File: src/rtl/proc_pkg.sv
`default_nettype none
// Shared pipeline definitions: memory-arbiter state encoding, bus owner IDs, word width.
// Revision: 1.0
package proc_pkg;

  localparam int WORD_W = 16;

  typedef enum logic [1:0] {
    ARB_IDLE  = 2'd0,
    ARB_ISSUE = 2'd1,
    ARB_WAIT  = 2'd2,
    ARB_ERR   = 2'd3
  } arb_state_t;

  localparam logic OWNER_I = 1'b0;
  localparam logic OWNER_D = 1'b1;

endpackage
`default_nettype wire

File: src/rtl/arb_starve_ctr.sv
`default_nettype none
// arb_starve_ctr: saturating 4-bit count of grants lost by fetch, with limit compare.
// Revision: 1.0
module arb_starve_ctr #(
  parameter int LIMIT = 4
) (
  input  logic clk,
  input  logic rst,
  input  logic inc,
  input  logic clr,
  output logic hit
);

  logic [3:0] count;

  always_ff @(posedge clk or posedge rst) begin
    if (rst) begin
      count <= '0;
    end else if (clr) begin
      count <= '0;
    end else if (inc && count != 4'hF) begin
      count <= count + 4'd1;
    end
  end

  assign hit = (count >= 4'(LIMIT));

endmodule
`default_nettype wire

File: src/rtl/mem_arbiter.sv
`default_nettype none
// mem_arbiter: shares one multi-cycle single-port memory between fetch (I) and data (D) ports.
// Revision: 1.0
module mem_arbiter
  import proc_pkg::*;
#(
  parameter int ADDR_W       = WORD_W,
  parameter int DATA_W       = WORD_W,
  parameter int STARVE_LIMIT = 4,
  parameter int TIMEOUT      = 64
) (
  input  logic              clk,
  input  logic              rst,
  input  logic              i_req,
  input  logic [ADDR_W-1:0] i_addr,
  input  logic              i_cancel,
  output logic [DATA_W-1:0] i_rdata,
  output logic              i_done,
  output logic              i_stall,
  input  logic              d_req,
  input  logic              d_wr,
  input  logic [ADDR_W-1:0] d_addr,
  input  logic [DATA_W-1:0] d_wdata,
  output logic [DATA_W-1:0] d_rdata,
  output logic              d_done,
  output logic              d_stall,
  output logic              mem_en,
  output logic              mem_wr,
  output logic [ADDR_W-1:0] mem_addr,
  output logic [DATA_W-1:0] mem_wdata,
  input  logic              mem_stall,
  input  logic              mem_done,
  input  logic [DATA_W-1:0] mem_rdata,
  output logic              err
);

  localparam int TO_W = $clog2(TIMEOUT + 1);
  localparam logic [TO_W-1:0] TO_LAST = TO_W'(TIMEOUT - 1);

  arb_state_t      state, state_nx;
  logic            owner;
  logic            cancel_pend;
  logic            starve_hit;
  logic [TO_W-1:0] to_cnt;
  logic            i_elig, d_elig;
  logic            grant_i, grant_d, accept, complete, expire;

  // The done pulse masks the requester's stale level request in its completion cycle.
  assign i_elig = i_req & ~i_done & ~i_cancel;
  assign d_elig = d_req & ~d_done;

  arb_starve_ctr #(.LIMIT(STARVE_LIMIT)) u_starve (
    .clk (clk),
    .rst (rst),
    .inc (grant_d & i_elig),
    .clr (grant_i),
    .hit (starve_hit)
  );

  always_ff @(posedge clk or posedge rst) begin
    if (rst) state <= ARB_IDLE;
    else     state <= state_nx;
  end

  always_comb begin
    state_nx = state;
    grant_i  = 1'b0;
    grant_d  = 1'b0;
    accept   = 1'b0;
    complete = 1'b0;
    expire   = 1'b0;
    mem_en   = 1'b0;
    i_stall  = i_req & ~i_done & ~i_cancel;
    d_stall  = d_req & ~d_done;
    case (state)
      ARB_IDLE: begin
        if (i_elig && (!d_elig || starve_hit)) grant_i = 1'b1;
        else if (d_elig)                       grant_d = 1'b1;
        if (grant_i || grant_d) state_nx = ARB_ISSUE;
      end
      ARB_ISSUE: begin
        mem_en = 1'b1;
        if (!mem_stall) begin
          accept   = 1'b1;
          state_nx = ARB_WAIT;
        end
      end
      ARB_WAIT: begin
        // A completion on the final allowed cycle still counts as a completion.
        if (mem_done) begin
          complete = 1'b1;
          state_nx = ARB_IDLE;
        end else if (to_cnt == TO_LAST) begin
          expire   = 1'b1;
          state_nx = ARB_ERR;
        end
      end
      ARB_ERR: begin
        i_stall = 1'b1;
        d_stall = 1'b1;
      end
      default: state_nx = ARB_IDLE;
    endcase
  end

  always_ff @(posedge clk or posedge rst) begin
    if (rst) begin
      owner       <= OWNER_I;
      mem_addr    <= '0;
      mem_wr      <= 1'b0;
      mem_wdata   <= '0;
      to_cnt      <= '0;
      cancel_pend <= 1'b0;
      err         <= 1'b0;
      i_done      <= 1'b0;
      i_rdata     <= '0;
      d_done      <= 1'b0;
      d_rdata     <= '0;
    end else begin
      i_done  <= 1'b0;
      d_done  <= 1'b0;
      i_rdata <= '0;
      d_rdata <= '0;

      if (grant_i) begin
        owner     <= OWNER_I;
        mem_addr  <= i_addr;
        mem_wr    <= 1'b0;
        mem_wdata <= '0;
      end else if (grant_d) begin
        owner     <= OWNER_D;
        mem_addr  <= d_addr;
        mem_wr    <= d_wr;
        mem_wdata <= d_wdata;
      end

      if (accept)                 to_cnt <= '0;
      else if (state == ARB_WAIT) to_cnt <= to_cnt + TO_W'(1);

      if (complete) begin
        cancel_pend <= 1'b0;
      end else if (i_cancel && owner == OWNER_I &&
                   (state == ARB_ISSUE || state == ARB_WAIT)) begin
        cancel_pend <= 1'b1;
      end

      // A squashed fetch still drains the memory but never reports completion.
      if (complete) begin
        if (owner == OWNER_I) begin
          i_done  <= ~(cancel_pend | i_cancel);
          i_rdata <= (cancel_pend | i_cancel) ? '0 : mem_rdata;
        end else begin
          d_done  <= 1'b1;
          d_rdata <= mem_wr ? '0 : mem_rdata;
        end
      end

      if (expire) err <= 1'b1;
    end
  end

endmodule
`default_nettype wire

File: config.mk
export PLATFORM = asap7
export DESIGN_NAME = mem_arbiter
export DESIGN_NICKNAME = d
export VERILOG_FILES = /design/src/rtl/proc_pkg.sv /design/src/rtl/arb_starve_ctr.sv /design/src/rtl/mem_arbiter.sv
export SDC_FILE = /design/constraint.sdc
export NUM_CORES = 1
export LEC_CHECK = 0
export BUFFER_PORTS_ARGS = -buffer_cell BUFx2_ASAP7_75t_R
export CAP_MARGIN = 0
export CORE_UTILIZATION = 55
export CORNER = BC
export DETAILED_ROUTE_END_ITERATION = 6
export PLACE_DENSITY = 0.95
export SETUP_SLACK_MARGIN = 15.0
export SLEW_MARGIN = 10
export SYNTH_ARGS = -nofsm -noshare
export SYNTH_HDL_FRONTEND = slang
export SYNTH_HIERARCHICAL = 1
export SYNTH_MINIMUM_KEEP_SIZE = 0
export SYNTH_SLANG_ARGS = --single-unit
export TNS_END_PERCENT = 100
File: constraint.sdc
# times in ps, capacitances in fF
create_clock -name clk -period 560 [get_ports clk]
set_input_delay 84 -clock clk [delete_from_list [all_inputs] [get_ports clk]]
set_output_delay 84 -clock clk [all_outputs]
set_load 2 [all_outputs]
==> flow_summary.rst, run 1 <==
.. list-table::
   :header-rows: 1

   * - Metric
     - Value
   * - Outcome
     - finished, final reports clean
   * - Slew HR
     - between 40 and 50%
   * - Share of layout cells above drive strength 1
     - 42.88%
   * - Maximum count of clock buffers along a single path
     - 2
   * - Sink Count
     - 83
   * - Cell-by-cell listing of the critical path
     - INVx1 > AND2x2 > BUFx2
   * - Final setup violation count
     - 0
   * - Post-detailed-route count of antenna-violating nets
     - 0
   * - Die height
     - 11.71 µm
   * - Final Hold Violating Endpoints
     - 0
   * - RR Endpoint
     - u_starve/count[3]$_DFFE_PP0P_
   * - Number of different library cells in the post-synthesis netlist
     - 31
   * - Setup slack, reg-to-reg
     - 330 ps
   * - Antenna Cells
     - 0
   * - Number of DRC violations after detailed-routing iteration 0
     - 112
   * - Deepest level of the CTS H-tree
     - 3
   * - Buffers added on ports
     - 142
   * - Worst-case clock skew
     - 4.318 ps
   * - Number of pins with negative max-slew slack in the final report
     - 0
   * - Floorplan die area
     - 137.1 µm²
   * - Beginning of the worst register-to-register path
     - state[0]$_DFFE_PP0P_
   * - Total negative setup slack
     - 0 ps
   * - Crit path buffers/inverters
     - 2
   * - Remaining routing DRC violations
     - 0
   * - Effective utilization at floorplan
     - 56.79%
   * - Sequential cell area fraction in the yosys report
     - 60.65%
   * - Number of buffers created by CTS
     - 9
   * - Top library cells by usage in the layout, fill and taps aside
     - BUFx2, INVx1, DFFASRHQNx1, TIEHIx1, AND2x2
   * - Vias per Instance
     - 6.073
   * - Maximum number of pins on one net before global-route repair
     - 80
   * - Critical path start-end classification
     - flop to output port
   * - Post-CTS Resized
     - 0
   * - Clock Root Buffer
     - BUFx2
   * - Portion of the clock cycle consumed by the worst path in the final layout
     - 51.32%
   * - # nets final
     - 615
   * - Summed instance area of the synthesized netlist
     - 51.88 µm²
   * - Crit path max fanout
     - 14
   * - Setup repair bufs after CTS
     - 0
   * - Maximum achievable frequency
     - 3480 MHz
   * - Slew at the pin with the worst max-slew slack
     - 163.4 ps
   * - Kind of capture point of the worst setup path
     - output port
   * - Crit path arrival time
     - roughly 200 ps
   * - I/O Pins
     - 143
   * - Count of synthesis-stage warnings from yosys
     - 33
   * - RD Place Congestion
     - 0.5501
   * - Number of cells on the worst reg-to-reg path
     - 7
   * - Std-Cell Rows
     - 35
   * - Number of storage elements in the synthesis netlist
     - 83
   * - Routed WL per cell
     - 1.744 µm
   * - Clock transition at the registers of the reported paths
     - 32 ps
   * - Class of the most critical hold timing path
     - input pin to asynchronous set/reset pin
   * - Core footprint
     - just over 90 µm²
   * - Power per unit of standard cell area
     - 4001 nW/µm²
   * - TritonCTS clock tree
     - built
   * - Vias after detailed routing
     - 3753
   * - Final design utilization
     - 75.63%
   * - Later-pin clock latency in the skew report
     - 48 ps
   * - Most common cell after layout, fill and taps aside
     - BUFx2
   * - HPWL after detailed placement
     - 832.4 µm
   * - Syn-to-layout area delta
     - 33.16%
   * - Gr usage total
     - 9.719%
   * - Data required time of the critical path
     - 476 ps
   * - Cell at the slowest stage of the critical path
     - DFFASRHQNx1
   * - Horizontal die dimension
     - between 10 and 15 µm
   * - Synth Area per Inst
     - 0.1631 µm²
   * - Post-Syn Instances
     - 318
   * - Static power due to leakage
     - 0.03421 µW
   * - WL final
     - 1078 µm
   * - Final worst path period need
     - 287.4 ps
   * - Stage delay of the slowest cell on the critical path
     - ~80 ps
   * - Wire length of the first global-routing pass
     - around 1700 µm
   * - Cell class contributing the biggest share of worst-path delay
     - flip-flops
   * - DRT Pass-1 Iters
     - 4
   * - Global-route congestion overflow total
     - 0
   * - Post-CTS Hold Fix Bufs
     - 0
   * - Kind of start point of the critical path
     - flop
   * - Via count of the first global-routing pass
     - 3696
   * - Maximum Capacitance Violations
     - 0
   * - Setup repair after global routing missed its margin
     - no
   * - Maximum vdd ir drop
     - 0.001806 V
==> per-stage QoR <==
| step | setup slack (ps) | cells | hold slack, ps | power [µW] | area (µm²) |
|---|---|---|---|---|---|
| after floorplan | 326.1 | 399 | 36.02 | 141.7 | 55.42 |
| after global placement | 273.2 | 599 | 37.67 | 154.0 | 66.75 |
| after detailed placement | 271.4 | 599 | 37.85 | 154.4 | 66.75 |
| after CTS | 273.2 | 615 | 32.51 | 275.5 | 68.21 |
| after global routing | 263.6 | 618 | 30.65 | 286.3 | 69.08 |
| final | 272.6 | 618 | 33.71 | 276.4 | 69.08 |
==> how the worst max path moves through the flow <==
stage	startpoint	end	slack (ps)	depth (start not counted)
after floorplan	d_req	u_starve/count[3]$_DFFE_PP0P_	326	8
after global placement	d_req	u_starve/count[3]$_DFFE_PP0P_	273	8
after detailed placement	d_req	u_starve/count[3]$_DFFE_PP0P_	271	8
after CTS	state[0]$_DFFE_PP0P_	mem_en	273	3
after global routing	state[0]$_DFFE_PP0P_	mem_en	264	3
final	state[0]$_DFFE_PP0P_	mem_en	273	3
==> registers in the layout (all words and copies together) (netlist names) <==
signal and flops:
cancel_pend 1, d_done 1, d_rdata 16, err 1, i_done 1, i_rdata 16
mem_addr 16, mem_wdata 16, mem_wr 1, owner 1, state 2, to_cnt 7
u_starve/count 4
==> worst register-to-register path: cells and delay by family (launching register included) <==
kind | cells | stage delay [ps]
flops | 1 | 78
simple gates | 4 | 93
compound gates | 2 | 34
buf+inv | 1 | 10
==> metal layers <==
metal	track usage, %	routed length (µm)	up-vias
M1	-	-	1393
M4	3.498	158	71
M5	4.230	70	0
M7	0	0	-
M6	0	0	0
M3	18.52	492	327
M2	21.99	356	1962
==> final cells by class <==
cell class / instances / area (µm²)
clock buffers: 12 / 1.079
clock inverters: 4 / 0.3791
fillers: 431 / 22.26
inverters: 87 / 3.864
multi-input cells: 134 / 15.40
flip-flops and latches: 83 / 31.46
well taps: 70 / 2.041
tie cells: 83 / 3.630
repair buffers: 145 / 11.23
==> synthesized netlist by cell type, drive strengths merged <==
cell	number	area share, %
TIEHI	2	0.17
AOI21	4	0.90
OR4	5	1.1
OR2	1	0.34
BUF	12	2.1
AOI22	1	0.28
OAI21	4	0.90
AO22	17	4.3
OA211	5	1.1
AND3	8	1.4
AND2	38	6.4
NAND2	8	1.3
OA21	1	0.20
AND4	1	0.20
DFFASRHQN	83	61
AO21	12	2.0
AO222	16	5.4
OR3	7	1.4
AOI211	3	1.0
NAND3	1	0.56
AND5	2	0.79
INV	87	7.4
==> power breakdown <==
group	internal, µW	switching (µW)	total (µW)
sequential	127	0	127
clock	45.4	78.8	124
combinational	10.6	14.3	24.9
==> cells by family (layout without fill, tap and decap cells) <==
kind of cell | Yosys count | count (layout) | share of synthesized area, %
and+or+nand+nor | 71 | 71 | 13.55
other | 2 | 83 | 0.1686
AOI/OAI and AO/OA | 63 | 63 | 16.13
DFF | 83 | 83 | 60.65
buffers and inverters | 99 | 248 | 9.500
(Power assumes the default switching activity.)
==> inputs of run 2 (changes only) <==
Settings changed: CORE_UTILIZATION 55 to 51, PLACE_DENSITY 0.95 to 0.92.
Clock period 560 ps to 269 ps, I/O delays scaled along.
==> run 2 against run 1 <==
First-iteration DRC count shrank 13%. Critical path depth up 1. Global-route usage decreased by 0.69 points. Sequential cell count is the same. Worst hold slack got worse by 30 ps. Routed wire length increased by 3.2%. Critical path type unchanged. Largest cell class unchanged. Register-to-register slack worse by 290 ps. Power rose by 120%.
==> flow_summary.rst, run 2 (synthesis gave the netlist of run 1 again) <==
.. list-table::
   :header-rows: 1

   * - Metric
     - Value
   * - Data required time of the critical path
     - between 200 and 250 ps
   * - Number of DRC violations after detailed-routing iteration 0
     - 98
   * - # nets final
     - 642
   * - Via count of the first global-routing pass
     - 3744
   * - Die height
     - about 12 µm
   * - Slew HR
     - 47.17%
   * - Beginning of the worst register-to-register path
     - state[1]$_DFFE_PP0P_
   * - Multi-input gate area
     - roughly 15 µm²
   * - Crit path buffers/inverters
     - 3
   * - Final Hold Violating Endpoints
     - 0
   * - Core footprint
     - 100.3 µm²
   * - Effective utilization at floorplan
     - between 50 and 60%
   * - Setup repair bufs after CTS
     - 0
   * - Maximum number of pins on one net before global-route repair
     - 50
   * - Vias per Instance
     - approximately 6.1
   * - Cell class contributing the biggest share of worst-path delay
     - flip-flops
   * - Footprint of the flip-flops and latches
     - about 31 µm²
   * - DRT Pass-1 Iters
     - 4
   * - Power per unit of standard cell area
     - 8739 nW/µm²
   * - Layout fillers
     - 481
   * - Vias after detailed routing
     - 3929
   * - Gr usage total
     - 9.030%
   * - Maximum achievable frequency
     - 4218 MHz
   * - Cell at the slowest stage of the critical path
     - DFFASRHQNx1
   * - Total negative setup slack
     - 0 ps
   * - Maximum Capacitance Violations
     - 0
   * - Horizontal die dimension
     - 12.09 µm
   * - Maximum count of clock buffers along a single path
     - 2
   * - Portion of the clock cycle consumed by the worst path in the final layout
     - 88.14%
   * - RR Endpoint
     - d_rdata[1]$_DFF_PP0_
   * - Crit path arrival time
     - 197 ps
   * - TritonCTS clock tree
     - built
   * - Worst setup endpoint
     - mem_en
   * - Reported net switching power
     - 187.3 µW
   * - Switching power share of the total
     - a little under a third
   * - Most common cell after layout, fill and taps aside
     - BUFx2
   * - WL final
     - 1113 µm
   * - Class of the most critical hold timing path
     - input pin to flop
   * - Clock Root Buffer
     - BUFx2
   * - Top library cells by usage in the layout, fill and taps aside
     - BUFx2, INVx1, DFFASRHQNx1, TIEHIx1, AND2x2
   * - Sink Count
     - 83
   * - Std-Cell Rows
     - 37
   * - Internal power
     - 432.4 µW
   * - Reg power frac
     - about 43%
   * - Post-CTS Hold Fix Bufs
     - 4
   * - Crit path max fanout
     - 8
   * - Kind of capture point of the worst setup path
     - output port
   * - Crit. Startpoint
     - state[0]$_DFFE_PP0P_
   * - Setup slack, reg-to-reg
     - 42 ps
   * - Syn-to-layout area delta
     - 36.71%
   * - Deepest level of the CTS H-tree
     - 3
   * - Wire length of the first global-routing pass
     - 1712 µm
   * - Number of buffers created by CTS
     - 9
   * - Post-CTS Resized
     - 0
   * - Static power due to leakage
     - around 0.035 µW
   * - Floorplan die area
     - 146.0 µm²
   * - Stages on worst setup path
     - 4
   * - Antenna Cells
     - 0
   * - Critical path start-end classification
     - flop to output port
   * - Combinational group share of total power
     - 9.3%
   * - Kind of start point of the critical path
     - flop
   * - Worst-case clock skew
     - 4.092 ps
   * - Slew at the pin with the worst max-slew slack
     - around 170 ps
   * - Outcome
     - finished, final reports clean
   * - Maximum vdd ir drop
     - 0.003396 V
   * - Number of pins with negative max-slew slack in the final report
     - 0
   * - Buffers added on ports
     - 142
   * - Final setup violation count
     - 0
   * - Routed WL per cell
     - 1.715 µm
   * - Global-route congestion overflow total
     - 0
   * - Cell-by-cell listing of the critical path
     - BUFx3 > INVx1 > AND2x2 > BUFx2
   * - Share of layout cells above drive strength 1
     - 45.57%
   * - Clock transition at the registers of the reported paths
     - 29 ps
   * - Later-pin clock latency in the skew report
     - between 40 and 50 ps
   * - Stage delay of the slowest cell on the critical path
     - approximately 64 ps
   * - Clk pwr share
     - 47.9%
   * - Number of cells on the worst reg-to-reg path
     - 4
   * - Final worst path period need
     - between 200 and 250 ps
   * - Setup repair after global routing missed its margin
     - no
   * - Remaining routing DRC violations
     - 0
   * - Worst hold margin
     - about 3.6 ps
   * - Post-detailed-route count of antenna-violating nets
     - 0
   * - HPWL after detailed placement
     - 843.9 µm
   * - I/O Pins
     - 143
   * - RD Place Congestion
     - 0.5280
## run 2: cell count changes in the layout (fill, tap and decap cells not counted), sizes merged
| cell | delta |
|---|---|
| BUF | +29 |
| INV | -2 |
## run 2: layout make-up
| cell class | count | share of cell area, % |
|---|---|---|
| Sequential cell | 83 | 44.37 |
| Multi-Input combinational cell | 134 | 21.71 |
| Timing Repair Buffer | 172 | 17.82 |
| Inverter | 87 | 5.448 |
| Tie cell | 83 | 5.119 |
| Tap cell | 74 | 3.043 |
| Clock buffer | 14 | 2.241 |
| Clock inverter | 2 | 0.2467 |
## run 2: routing by layer
| metal | up-vias | GRT usage (%) | routed length (µm) |
|---|---|---|---|
| M3 | 321 | 17.67 | 549 |
| M5 | 0 | 5.422 | 86 |
| M1 | 1447 | - | - |
| M7 | - | 0 | 0 |
| M2 | 2068 | 19.00 | 349 |
| M4 | 93 | 2.783 | 128 |
| M6 | 0 | 0 | 0 |
## run 2: power by group through the flow
stage	sequential, µW	clock (µW)	combinational [µW]
3_5_place_dp	274	0	48.3
6_report	265	297	57.7
3_3_place_gp	274	0	47.5
4_1_cts	265	300	49.7
5_1_grt	265	314	61.2
2_1_floorplan	275	0	20.4
## run 2: worst min path at each step
stage | depth (start not counted) | to | startpoint
global placement | 1 | err$_DFFE_PP0P_ | err$_DFFE_PP0P_
detailed placement | 1 | err$_DFFE_PP0P_ | err$_DFFE_PP0P_
global route | 2 | d_rdata[3]$_DFF_PP0_ | mem_rdata[3]
floorplan | 1 | u_starve/count[0]$_DFFE_PP0P_ | rst
finish | 2 | d_rdata[3]$_DFF_PP0_ | mem_rdata[3]
CTS | 2 | mem_wdata[1]$_DFFE_PP0P_ | d_wdata[1]
## run 2: metrics by stage
stage	worst slack [ps]	total power (µW)	utilization, %	instances	area, µm²
after floorplan	68.67	294.9	-	399	55.42
after global placement	55.46	321.7	66.96	606	67.18
after detailed placement	50.20	322.6	66.96	606	67.18
after CTS	32.52	614.2	69.01	626	69.24
after global routing	24.06	640.0	70.68	649	70.92
final	31.90	619.7	70.68	649	70.92
==> inputs of run 3 (changes only) <==
Settings changed: PLACE_DENSITY 0.92 to default, PLACE_DENSITY_LB_ADDON from default to 0.2.
==> run 3 against run 2 <==
Non-clock buffer count decreased by 5. Sequential cell count is the same. First-iteration DRC count fell by 6.1%. Highest routed layer unchanged.
==> flow_summary.rst, run 3 (synthesis gave the netlist of run 1 again) <==
.. list-table::
   :header-rows: 1

   * - Metric
     - Value
   * - Later-pin clock latency in the skew report
     - between 40 and 50 ps
   * - Wire length of the first global-routing pass
     - 1690 µm
   * - Vias per Instance
     - 5.882
   * - Routed WL per cell
     - 1.652 µm
   * - I/O Pins
     - 143
   * - Number of pins with negative max-slew slack in the final report
     - 0
   * - RR Endpoint
     - d_rdata[1]$_DFF_PP0_
   * - Core footprint
     - 100.3 µm²
   * - Horizontal die dimension
     - between 10 and 15 µm
   * - Kind of capture point of the worst setup path
     - output port
   * - Beginning of the worst register-to-register path
     - state[1]$_DFFE_PP0P_
   * - Layout fillers
     - 520
   * - Class of the most critical hold timing path
     - input pin to asynchronous set/reset pin
   * - DRT Pass-1 Iters
     - 4
   * - Total negative setup slack
     - 0 ps
   * - Die height
     - 12.09 µm
   * - Stage delay of the slowest cell on the critical path
     - 78 ps
   * - Share of layout cells above drive strength 1
     - 44.99%
   * - Clock Root Buffer
     - BUFx2
   * - Gr usage total
     - 8.929%
   * - Std-Cell Rows
     - 37
   * - TritonCTS clock tree
     - built
   * - WL final
     - 1062 µm
   * - Cell class contributing the biggest share of worst-path delay
     - flip-flops
   * - Cell-by-cell listing of the critical path
     - INVx1 > AO21x1 > BUFx2
   * - Slew HR
     - 61.57%
   * - Crit path max fanout
     - 14
   * - Critical path start-end classification
     - flop to output port
   * - Maximum count of clock buffers along a single path
     - 2
   * - Crit path arrival time
     - approximately 200 ps
   * - Vias after detailed routing
     - 3782
   * - Maximum number of pins on one net before global-route repair
     - 42
   * - Deepest level of the CTS H-tree
     - 3
   * - Data required time of the critical path
     - 229 ps
   * - Number of DRC violations after detailed-routing iteration 0
     - 92
   * - Maximum Capacitance Violations
     - 0
   * - Sink Count
     - 83
   * - Post-CTS Hold Fix Bufs
     - 4
   * - Final worst path period need
     - ~240 ps
   * - Crit path buffers/inverters
     - 2
   * - Buffers added on ports
     - 142
   * - Post-CTS Resized
     - 0
   * - Clock transition at the registers of the reported paths
     - roughly 28 ps
   * - Dpl cell area
     - between 60 and 70 µm²
   * - Via count of the first global-routing pass
     - 3608
   * - Portion of the clock cycle consumed by the worst path in the final layout
     - 89.62%
   * - Setup repair bufs after CTS
     - 0
   * - Static power due to leakage
     - approximately 0.035 µW
   * - Outcome
     - finished, final reports clean
   * - Syn-to-layout area delta
     - 35.83%
   * - Setup slack, reg-to-reg
     - 46 ps
   * - Effective utilization at floorplan
     - between 50% and 60%
   * - Floorplan die area
     - 146.0 µm²
   * - Top library cells by usage in the layout, fill and taps aside
     - BUFx2, INVx1, DFFASRHQNx1, TIEHIx1, AND2x2
   * - Antenna Cells
     - 0
   * - # nets final
     - around 640
   * - Number of buffers created by CTS
     - 9
   * - Remaining routing DRC violations
     - 0
   * - RD Place Congestion
     - 0.5336
   * - Final Cell Area
     - 70.47 µm²
   * - Number of cells on the worst reg-to-reg path
     - 4
   * - Post-detailed-route count of antenna-violating nets
     - 0
   * - Slew at the pin with the worst max-slew slack
     - 123.0 ps
   * - Pre-CTS setup slack
     - 51.68 ps
   * - HPWL after detailed placement
     - 810.5 µm
   * - Global-route congestion overflow total
     - 0
   * - Worst setup slack after layout
     - 27.93 ps
   * - Setup repair after global routing missed its margin
     - no
   * - Maximum vdd ir drop
     - between 0.003 and 0.004 V
   * - Worst-case clock skew
     - 3.955 ps
   * - Power per unit of standard cell area
     - approximately 8800 nW/µm²
   * - Kind of start point of the critical path
     - flop
   * - Final setup violation count
     - 0
   * - Most common cell after layout, fill and taps aside
     - BUFx2
   * - Final Hold Violating Endpoints
     - 0
   * - Cell at the slowest stage of the critical path
     - DFFASRHQNx1
   * - Maximum achievable frequency
     - 4148 MHz
## run 3: cell count changes in the layout (fill, tap and decap cells not counted), sizes merged
cell  delta
INV      -2
BUF      -4
## run 3: where the power goes
group          leakage [µW]  switching, µW  internal [µW]
registers           0.00854              0            265
clock network       0.00135            147            149
logic                0.0250           30.7           24.4
total                0.0349            178            439
## run 3: area by class of cell
| type | instances | area (µm²) | share of cell area (%) |
|---|---|---|---|
| Clock buffer | 15 | 1.720 | 2.442 |
| Timing Repair Buffer | 167 | 12.23 | 17.36 |
| Inverter | 87 | 3.864 | 5.483 |
| Sequential cell | 83 | 31.46 | 44.65 |
| Tie cell | 83 | 3.630 | 5.152 |
| Multi-Input combinational cell | 134 | 15.40 | 21.85 |
| Tap cell | 74 | 2.158 | 3.062 |
## run 3: stage by stage
stage	total power, µW	utilization, %	hold WS, ps	cells
detailed placement	322.3	66.99	37.30	607
CTS	614.1	68.99	0.1696	626
global placement	321.9	66.99	37.58	607
global route	636.1	70.23	0.05559	643
floorplan	294.9	-	35.61	399
finish	616.9	70.23	3.798	643
## run 3: worst max path at each step
| stage | cells past startpoint | endpoint | from |
|---|---|---|---|
| floorplan | 8 | u_starve/count[3]$_DFFE_PP0P_ | state[0]$_DFFE_PP0P_ |
| global placement | 4 | d_rdata[15]$_DFF_PP0_ | state[1]$_DFFE_PP0P_ |
| detailed placement | 4 | d_rdata[13]$_DFF_PP0_ | state[1]$_DFFE_PP0P_ |
| CTS | 3 | d_stall | state[0]$_DFFE_PP0P_ |
| global route | 3 | d_stall | state[0]$_DFFE_PP0P_ |
| finish | 3 | d_stall | state[0]$_DFFE_PP0P_ |
## run 3: worst register-to-register path, stage delays in order, from the launching register on
cell         delay, ps
DFFASRHQNx1         73
INVx1               32
AND2x2              24
AND4x1              54
AND2x2              28
## run 3: routing by layer
layer | GRT usage (%) | vias to the layer above | wire length [µm]
M7 | 0 | - | 0
M6 | 0 | 0 | 0
M5 | 4.947 | 0 | 83
M4 | 3.675 | 82 | 122
M3 | 16.80 | 281 | 496
M2 | 19.12 | 1983 | 358
M1 | - | 1436 | -
